[src/rtl/peribus_irq_controller.sv]
// peribus_irq_controller: latches, masks and prioritises peripheral irqs into one CPU request with vector, ack and EOI
module peribus_irq_controller #(
    parameter int NUM_SRC = 8
) (
    input  logic               clock,
    input  logic               reset_n,
    input  logic [1:0]         addr,
    input  logic [15:0]        write_data,
    input  logic               write_en,
    input  logic               read_en,
    input  logic               chipselect,
    output logic [15:0]        read_data,
    input  logic [NUM_SRC-1:0] irq_src,
    output logic               cpu_irq,
    output logic [3:0]         cpu_vector,
    input  logic               cpu_ack
);
    localparam logic [1:0] IDLE = 2'd0, REQ = 2'd1, SERVICE = 2'd2;
    localparam logic [15:0] SRC_MASK = 16'((32'd1 << NUM_SRC) - 32'd1);

    logic [15:0] pending_q, pending_d, enable_q, enable_d, mode_q, mode_d, prev_q;
    logic [15:0] read_data_q, read_data_d;
    logic [1:0]  state_q, state_d;
    logic        cpu_irq_q, cpu_irq_d;
    logic [3:0]  cpu_vector_q, cpu_vector_d, winner;
    logic [15:0] src, req, set_term, clr_term;
    logic        wr, rd, ack, eoi;

    // Sources are widened to 16 bits so unused upper bits are constant zero everywhere
    always_comb begin
        src = 16'(irq_src);
        wr = chipselect && write_en;
        rd = chipselect && read_en;
        req = pending_q & enable_q;
        winner = 4'd0;
        for (int i = 15; i >= 0; i--) if (req[i]) winner = 4'(i);
        ack = state_q == REQ && cpu_ack;
        eoi = state_q == SERVICE && wr && addr == 2'd3;
        set_term = (mode_q & src & ~prev_q) | (~mode_q & src);
        clr_term = (wr && addr == 2'd0 ? write_data : 16'h0) | (ack ? 16'h1 << cpu_vector_q : 16'h0);
        pending_d = (set_term | (pending_q & ~clr_term)) & SRC_MASK;
        enable_d = wr && addr == 2'd1 ? write_data & SRC_MASK : enable_q;
        mode_d = wr && addr == 2'd2 ? write_data & SRC_MASK : mode_q;
        read_data_d = !rd ? read_data_q :
                      addr == 2'd0 ? pending_q :
                      addr == 2'd1 ? enable_q :
                      addr == 2'd2 ? mode_q : {11'h0, state_q == SERVICE, cpu_vector_q};
        state_d = state_q;
        cpu_irq_d = cpu_irq_q;
        cpu_vector_d = cpu_vector_q;
        case (state_q)
            IDLE: if (|req) begin
                state_d = REQ;
                cpu_irq_d = 1'b1;
                cpu_vector_d = winner;
            end
            REQ: if (ack) begin
                state_d = SERVICE;
                cpu_irq_d = 1'b0;
            end else if (!(|req)) begin
                state_d = IDLE;
                cpu_irq_d = 1'b0;
            end else cpu_vector_d = winner;
            SERVICE: state_d = eoi ? IDLE : SERVICE;
            default: begin
                state_d = IDLE;
                cpu_irq_d = 1'b0;
            end
        endcase
    end

    always_ff @(posedge clock) begin
        if (!reset_n) begin
            pending_q <= 16'h0;
            enable_q <= 16'h0;
            mode_q <= 16'h0;
            prev_q <= src;
            read_data_q <= 16'h0;
            state_q <= IDLE;
            cpu_irq_q <= 1'b0;
            cpu_vector_q <= 4'd0;
        end else begin
            pending_q <= pending_d;
            enable_q <= enable_d;
            mode_q <= mode_d;
            prev_q <= src;
            read_data_q <= read_data_d;
            state_q <= state_d;
            cpu_irq_q <= cpu_irq_d;
            cpu_vector_q <= cpu_vector_d;
        end
    end

    assign read_data = read_data_q;
    assign cpu_irq = cpu_irq_q;
    assign cpu_vector = cpu_vector_q;
endmodule
[config.mk]
export PLATFORM = asap7
export DESIGN_NAME = peribus_irq_controller
export DESIGN_NICKNAME = d
export VERILOG_FILES = /design/src/rtl/peribus_irq_controller.sv
export SDC_FILE = /design/constraint.sdc
export NUM_CORES = 1
export LEC_CHECK = 0
export ABC_AREA = 1
export BUFFER_PORTS_ARGS = -buffer_cell BUFx2_ASAP7_75t_R
export CORE_MARGIN = 2
export CORE_UTILIZATION = 55
export CORNER = BC
export DETAILED_ROUTE_END_ITERATION = 10
export GPL_TIMING_DRIVEN = 0
export HOLD_SLACK_MARGIN = 3.0
export PLACE_DENSITY_LB_ADDON = 0.25
export SETUP_SLACK_MARGIN = 15.0
export SKIP_CTS_REPAIR_TIMING = 1
export SLEW_MARGIN = 10
export SYNTH_ARGS = -nofsm -noshare
export SYNTH_HDL_FRONTEND = slang
export SYNTH_SLANG_ARGS = --single-unit
[constraint.sdc]
# times in ps, capacitances in fF
create_clock -name clock -period 490 [get_ports clock]
set_input_delay 49 -clock clock [delete_from_list [all_inputs] [get_ports clock]]
set_output_delay 49 -clock clock [all_outputs]
set_load 5 [all_outputs]
==> metrics.log, run 1 <==
[metrics] status: complete, no violations
[metrics] sum of routed wire segments on M2: approximately 270 um
[metrics] filler-free cell count of the finished design: approximately 370
[metrics] post-synth cell types: 28
[metrics] cell area after synthesis: roughly 33 um^2
[metrics] cell at the root of the clock tree: BUFx2
[metrics] sum of routed wire length over all layers: about 660 um
[metrics] Arrival @ worst endpoint: about 170 ps
[metrics] worst rel slew slack: between 80% and 90%
[metrics] Num CTS Buffers: 5
[metrics] row cnt: 28
[metrics] number of DRC violations after detailed routing: 0
[metrics] M3 wirelength from detailed routing: ~300 um
[metrics] Reg-to-Reg End: cpu_vector[1]$_SDFFE_PN0P_
[metrics] global route total overflow: 0
[metrics] clock tree from TritonCTS: done
[metrics] Setup crit end kind: output pin
[metrics] last weighted congestion value of the routability-driven placer: between 0.5 and 0.6
[metrics] Achievable Freq: 4.64 GHz
[metrics] final-layout setup total negative slack: 0 ps
[metrics] most frequent cell on the critical path: BUFx2
[metrics] type of element launching the critical path: flip-flop
[metrics] maxcap violations: 0
[metrics] net count of the finished layout: between 300 and 400
[metrics] clock-pin slew on the worst setup and hold paths: approximately 34 ps
[metrics] I/O pins: 53
[metrics] maximum number of pins on one net before global-route repair: 15
[metrics] Avg Synthesized Cell Area: 0.131 um^2
[metrics] startpoint of the most critical register-to-register path: enable_q[5]$_SDFFE_PN0P_
[metrics] die height: 11.8 um
[metrics] Setup CP Type: flip-flop to output pin
[metrics] Setup violations, final: 0
[metrics] overall die area: roughly 140 um^2
[metrics] Clock Tree Buf Depth: 2
[metrics] P_leak: 23.2 nW
[metrics] worst endpoint required time: around 440 ps
[metrics] top cell family by delay on the critical path: buffers and inverters
[metrics] FF-to-FF path depth: 8
[metrics] number of max-slew violations in the final report: 0
[metrics] worst hold-check path type: input port to flip-flop
[metrics] minimum clock period after layout: 216 ps
[metrics] Total Routing Usage GR: under 10%
[metrics] worst reg2reg setup slack: about 310 ps
[metrics] Worst Hold End: prev_q[0]$_DFF_P_
[metrics] crit path buf inv count: 3
[metrics] effective utilization at floorplan: a little under three fifths
[metrics] Via Count: ~2300
[metrics] warning count from the yosys run: 1
[metrics] first-pass iteration count of the detailed router: 3
[metrics] share of layout cells above drive strength 1: between 40% and 50%
[metrics] Placeable Area: about 58 um^2
[metrics] Clock Sinks: between 40 and 50
[metrics] flops & latches, synth: 46
[metrics] DR vias/cell: approximately 6.3
[metrics] Worst-Skew Late Latency: about 43 ps
[metrics] Peak VDD IR: 1890 uV
[metrics] Buffers on Ports: 34
[metrics] final critical-path share of the clock period: between 40% and 50%
[metrics] power per cell area: ~8100 mW/mm^2
[metrics] CP peak stage delay: ~40 ps
[metrics] number of hold-slack violations in the final timing report: 0
[metrics] startpoint of the tightest hold check path: irq_src[0]
[metrics] M4 wirelength from detailed routing: roughly 59 um
[metrics] post-route clock skew: approximately 4.7 ps
[metrics] ordered cell list for the critical path: BUFx2 > INVx1 > BUFx2
[metrics] htree depth: 2
[metrics] detailed placer's ending HPWL: between 500 and 600 um
[metrics] unrepaired setup endpoints after global routing: no
[metrics] area overhead of the layout relative to synthesis: 18.1%
[metrics] uppermost signal routing layer after detailed routing: M5
[metrics] share of synthesized area occupied by flip-flops and latches: roughly two fifths
[metrics] Cell Count Post-Placement: 350
[metrics] final routed wire length divided by cell count: approximately 1.8 um
[metrics] cell type of the slowest stage on the worst timing path: DFFHQNx1
[metrics] die width: approximately 12 um
[metrics] vias in the first global route: between 2000 and 2500
[metrics] first-pass GRT wire length: 1060 um
[metrics] diodes inserted: 0
[metrics] iteration-0 DRC count of the detailed router: 46
[metrics] antenna-violating nets left: 0
[metrics] leading cell type in the layout, fill and taps excluded: BUFx2
[metrics] crit path max fanout: 6
[metrics] worst hold path cell count: 2
[metrics] cell count after synthesis: 252
[metrics] commonest cells after routing, fill and taps aside: BUFx2 (61), DFFHQNx1 (46), OA21x2 (27)
[metrics] measured slew at the worst slew-check pin: approximately 63 ps
[cells in the mapped netlist (all sizes together)]
master	instances	share of area, %
DFFHQN	46	41
NAND2	29	8.5
INV	28	4.0
OA21	27	8.3
AO21	21	5.5
NOR2	17	4.7
AOI21	16	5.6
BUF	16	4.0
OA211	16	5.6
AND2	8	2.3
AND3	8	2.2
AOI221	4	2.5
OA22	4	1.8
OAI21	3	1.1
OAI22	3	1.3
OR2	2	0.70
AO221	1	0.44
NOR3	1	0.48
OR4	1	0.31
TIELO	1	0.13
[report_power, final]
group          internal, mW  switching (mW)
clock network        0.0449          0.0491
registers             0.150         0.00760
logic                0.0292          0.0354
total                 0.224          0.0921
[final cells by class]
cell class                      instances  area, um^2
Fill cell                             337        18.9
Multi-Input combinational cell        161        17.0
Sequential cell                        46        13.4
Timing Repair Buffer                   42        3.06
Tap cell                               56        1.63
Buffer                                 16        1.33
Inverter                               28        1.33
Clock buffer                            7       0.875
Tie cell                                9       0.394
Clock inverter                          1      0.0729
[cell families (layout without fill, tap and decap cells)]
family                 Yosys count  count (layout)  share of synthesized area [%]
AOI/OAI and AO/OA               95              95                           32.2
buffers and inverters           44              94                           8.01
DFF                             46              46                           40.5
other                            1               9                          0.132
and+or+nand+nor                 66              66                           19.2
[per-layer routing]
layer	up-vias	track usage (%)
M4	27	2.44
M5	0	2.09
M3	120	11.3
M7	-	0
M6	0	0
M2	1211	13.4
M1	954	-
[worst max path at each step]
stage | to | start | cells past startpoint
floorplan | mode_q[6]$_SDFFE_PN0P_ | addr[1] | 7
global placement | mode_q[7]$_SDFFE_PN0P_ | addr[0] | 8
detailed placement | mode_q[7]$_SDFFE_PN0P_ | addr[0] | 8
CTS | cpu_vector[2] | cpu_vector[2]$_SDFFE_PN0P_ | 3
global route | cpu_vector[2] | cpu_vector[2]$_SDFFE_PN0P_ | 3
finish | cpu_vector[2] | cpu_vector[2]$_SDFFE_PN0P_ | 3
[sequential cells by signal (all words and copies together), names as in the netlist]
| signal | count |
|---|---|
| cpu_irq | 1 |
| cpu_vector | 3 |
| enable_q | 8 |
| mode_q | 8 |
| pending_q | 8 |
| prev_q | 8 |
| read_data | 8 |
| state_q | 2 |
[per-stage QoR]
stage	power, mW	area, um^2	hold slack (ps)	util [%]	setup slack, ps
after global routing	0.324	39.1	12.9	67.5	269
final	0.316	39.1	14.5	67.5	274
after CTS	0.314	38.5	3.73	66.4	275
after global placement	0.226	37.6	42.3	64.8	304
after detailed placement	0.226	37.6	42.6	64.8	303
after floorplan	0.212	33.5	39.8	-	325
(Power assumes the default switching activity.)
==> run 2: changes to the inputs <==
Settings changed: ABC_AREA 1 to 0.
Clock period 490 ps to 200 ps, I/O delays scaled along.
==> run 2 against run 1 <==
Against the previous run: die area fell by 0.71%; critical path depth rose by 1; total power rose by 140%; largest cell class unchanged; sequential power rose by 150%; setup slack got worse by 250 ps; worst hold slack got worse by 7.3 ps; first-iteration DRC count rose to 2.7 times the previous value; largest power group unchanged; critical path type is now flip-flop to flip-flop; final cell count rose by 2.5%; synthesized area fell by 1.1%.
==> metrics.log, run 2 <==
[metrics] clock-pin slew on the worst setup and hold paths: 33 ps (was 34 ps)
[metrics] filler-free cell count of the finished design: 375 (was 366)
[metrics] sum of routed wire length over all layers: 704 um (was 661 um)
[metrics] filler cell count: 307 (was 337)
[metrics] clock tree from TritonCTS: done (unchanged)
[metrics] net count of the finished layout: 352 (was 341)
[metrics] diodes inserted: 0 (unchanged)
[metrics] cell at the root of the clock tree: BUFx2 (unchanged)
[metrics] htree depth: 2 (unchanged)
[metrics] Achievable Freq: roughly 5.8 GHz
[metrics] pre-CTS setup slack: 31.8 ps (was 303 ps)
[metrics] CP Launch Point: pending_q[2]$_SDFF_PN0_ (was cpu_vector[2]$_SDFFE_PN0P_)
[metrics] worst endpoint required time: 234 ps (was 441 ps)
[metrics] final critical-path share of the clock period: roughly 87%
[metrics] multi-input logic area: 16.7 um^2 (was 17.0 um^2)
[metrics] power per cell area: 19100 mW/mm^2 (was 8090 mW/mm^2)
[metrics] Via Count: 2505 (was 2312)
[metrics] P_leak: 24.3 nW (was 23.2 nW)
[metrics] number of DRC violations after detailed routing: 0 (unchanged)
[metrics] minimum clock period after layout: between 150 and 200 ps
[metrics] status: complete, no violations (unchanged)
[metrics] placed instance area: 37.1 um^2 (was 37.6 um^2)
[metrics] portion of synthesized cell area occupied by the leading cell type: 40.9% (was 40.5%)
[metrics] worst rel slew slack: 83.2% (was 80.2%)
[metrics] first-pass GRT wire length: 1080 um (was 1060 um)
[metrics] cell type of the slowest stage on the worst timing path: DFFHQNx1 (unchanged)
[metrics] top cell family by delay on the critical path: simple AND/OR/NAND/NOR gates (was buffers and inverters)
[metrics] vias in the first global route: 2166 (was 2157)
[metrics] Cell Count Post-Placement: 335 (was 350)
[metrics] Clock Sinks: 46 (unchanged)
[metrics] overall die area: 137 um^2 (was 138 um^2)
[metrics] die width: 11.7 um (was 11.8 um)
[metrics] primary flip-flop cell chosen by synthesis mapping: DFFHQNx1 (unchanged)
[metrics] final routed wire length divided by cell count: 1.88 um (was 1.81 um)
[metrics] cell area after synthesis: 32.8 um^2 (was 33.1 um^2)
[metrics] top post-synthesis cells by area: DFFHQNx1 (41%), OA211x2 (8.5%), NAND2x1 (6.4%) (was DFFHQNx1 (41%), OA21x2 (8.3%), NAND2x1 (6.3%))
[metrics] tightest hold margin: 7.17 ps (was 14.5 ps)
[metrics] area of all placed cells without fillers: 40.4 um^2 (was 39.1 um^2)
[metrics] area leader, netlist: DFFHQNx1 (unchanged)
[metrics] post-route clock skew: 4.04 ps (was 4.73 ps)
[metrics] Seq. cell area: 13.4 um^2 (unchanged)
[metrics] final-layout setup total negative slack: 0 ps (unchanged)
[metrics] Buffers on Ports: 33 (was 34)
[metrics] ordered cell list for the critical path: OAI22x1 > OR5x1 > NAND2x1 > OA211x2 (was BUFx2 > INVx1 > BUFx2)
[metrics] CP peak stage delay: 55 ps (was 40 ps)
[metrics] row cnt: 27 (was 28)
[metrics] antenna-violating nets left: 0 (unchanged)
[metrics] measured slew at the worst slew-check pin: 53.7 ps (was 63.3 ps)
[metrics] iteration-0 DRC count of the detailed router: 123 (was 46)
[metrics] crit path buf inv count: 0 (was 3)
[metrics] Placeable Area: 55.5 um^2 (was 58.0 um^2)
[metrics] global route total overflow: 0 (unchanged)
[metrics] fraction of synthesis flops using an asynchronous set or reset pin: 0% (unchanged)
[metrics] slack of the critical path: 26.8 ps (was 274 ps)
[metrics] area overhead of the layout relative to synthesis: 23.2% (was 18.1%)
[metrics] die height: 11.7 um (was 11.8 um)
[metrics] I/O pins: 53 (unchanged)
[metrics] number of hold-slack violations in the final timing report: 0 (unchanged)
[metrics] Num CTS Buffers: 5 (unchanged)
[metrics] CP endpoint: cpu_vector[0]$_SDFFE_PN0P_ (was cpu_vector[2])
[metrics] Total Routing Usage GR: 5.99% (was 5.97%)
[metrics] unrepaired setup endpoints after global routing: no (unchanged)
[metrics] crit path max fanout: 5 (was 6)
[metrics] dominant cell by count in the synthesized netlist: DFFHQNx1 (unchanged)
[metrics] cell count after synthesis: 240 (was 252)
[metrics] Peak VDD IR: 5040 uV (was 1890 uV)
[metrics] last weighted congestion value of the routability-driven placer: 0.567 (was 0.540)
[metrics] type of element launching the critical path: flip-flop (unchanged)
[metrics] Setup violations, final: 0 (unchanged)
[metrics] maximum number of pins on one net before global-route repair: 15 (unchanged)
[metrics] maxcap violations: 0 (unchanged)
[metrics] leading cell type in the layout, fill and taps excluded: BUFx2 (unchanged)
[metrics] number of max-slew violations in the final report: 0 (unchanged)
[metrics] share of layout cells above drive strength 1: 47.0% (was 42.9%)
[metrics] Setup crit end kind: flip-flop (was output pin)
[metrics] Reg-to-Reg End: cpu_vector[0]$_SDFFE_PN0P_ (was cpu_vector[1]$_SDFFE_PN0P_)
[metrics] Clock Tree Buf Depth: 2 (unchanged)
[metrics] flops & latches, synth: 46 (unchanged)
[metrics] total stage count of the critical path: 4 (was 3)
[metrics] worst reg2reg setup slack: 27 ps (was 314 ps)
[metrics] commonest cells after routing, fill and taps aside: BUFx2 (85), DFFHQNx1 (46), NAND2x1 (24), OA211x2 (24), INVx1 (16) (was BUFx2 (61), DFFHQNx1 (46), OA21x2 (27))
[metrics] effective utilization at floorplan: 59.0% (was 57.1%)
[metrics] startpoint of the most critical register-to-register path: pending_q[2]$_SDFF_PN0_ (was enable_q[5]$_SDFFE_PN0P_)
[metrics] first-pass iteration count of the detailed router: 4 (was 3)
[metrics] Avg Synthesized Cell Area: 0.137 um^2 (was 0.131 um^2)
[metrics] Worst-Skew Late Latency: 42 ps (was 43 ps)
[metrics] FF-to-FF path depth: 4 (was 8)
[metrics] most common library cells after synthesis: DFFHQNx1 (46), NAND2x1 (24), OA211x2 (24) (was DFFHQNx1 (46), OA21x2 (27), INVx1 (25))
[metrics] detailed placer's ending HPWL: 531 um (was 523 um)
[metrics] Arrival @ worst endpoint: 207 ps (was 167 ps)
[metrics] warning count from the yosys run: 1 (unchanged)
[metrics] Setup CP Type: flip-flop to flip-flop (was flip-flop to output pin)
[metrics] post-synth cell types: 32 (was 28)
[metrics] worst hold-check path type: input port to flip-flop (unchanged)
[metrics] DR vias/cell: 6.68 (was 6.32)
[metrics] share of synthesized area occupied by flip-flops and latches: 40.9% (was 40.5%)
[run 2: cell types whose count changed after synthesis, moves of 6 or more]
cell and change:
OAI21x1 +8, OA21x2 -22, OR2x2 +6, AND2x2 +7
AO21x1 -9, AOI21x1 -7, INVx1 -9, OR3x1 +7
OA211x2 +8, AO221x1 +8, NOR2x1 -7
[run 2: layer usage]
metal / global-route usage [%] / wire (um)
M2: 13.9 / 269
M3: 11.2 / 321
M4: 2.10 / 81
M5: 1.92 / 32
M6: 0 / 0
M7: 0 / 0
[run 2: stage by stage]
step | util [%] | power (mW)
5_1_grt | 72.7 | 0.787
3_5_place_dp | 66.8 | 0.539
6_report | 72.7 | 0.771
2_1_floorplan | - | 0.507
3_3_place_gp | 66.8 | 0.539
4_1_cts | 68.5 | 0.755
[run 2: how the worst min path moves through the flow]
stage,startpoint,endpoint,cells after the start
2_1_floorplan,irq_src[0],prev_q[0]$_DFF_P_,0
3_3_place_gp,irq_src[3],prev_q[3]$_DFF_P_,1
3_5_place_dp,irq_src[7],prev_q[7]$_DFF_P_,1
4_1_cts,irq_src[0],prev_q[0]$_DFF_P_,1
5_1_grt,cpu_ack,state_q[1]$_SDFFE_PN0P_,3
6_report,cpu_ack,state_q[0]$_SDFFE_PN0P_,3
[run 2: cell type report]
cell class | count | share of cell area, %
buffer | 20 | 4.41
clock buffer | 7 | 2.17
clock inverter | 1 | 0.181
inverter | 18 | 2.06
multi-input combinational | 155 | 41.4
sequential | 46 | 33.2
tap | 54 | 3.90
tie | 9 | 0.975
timing repair buffer | 65 | 11.7
[run 2: power breakdown]
part           internal, mW  leakage (nW)  switching (mW)
logic                0.0759          16.2          0.0773
clock network         0.110         0.766           0.119
registers             0.366          7.38          0.0219
total                 0.552          24.3           0.218
[run 2: tightest hold or removal path: stages]
cell and delay [ps]:
BUFx2 14, AOI21x1 14, AND3x1 15
[run 2: logic make-up (layout without fill, tap and decap cells)]
logic type	Yosys count	in the layout	share of synthesized area (%)
AOI/OAI and AO/OA	83	83	30.8
xor gates and xnor gates	1	1	0.490
buffers and inverters	38	111	7.97
DFF	46	46	40.9
other	1	9	0.134
and+or+nand+nor	71	71	19.7
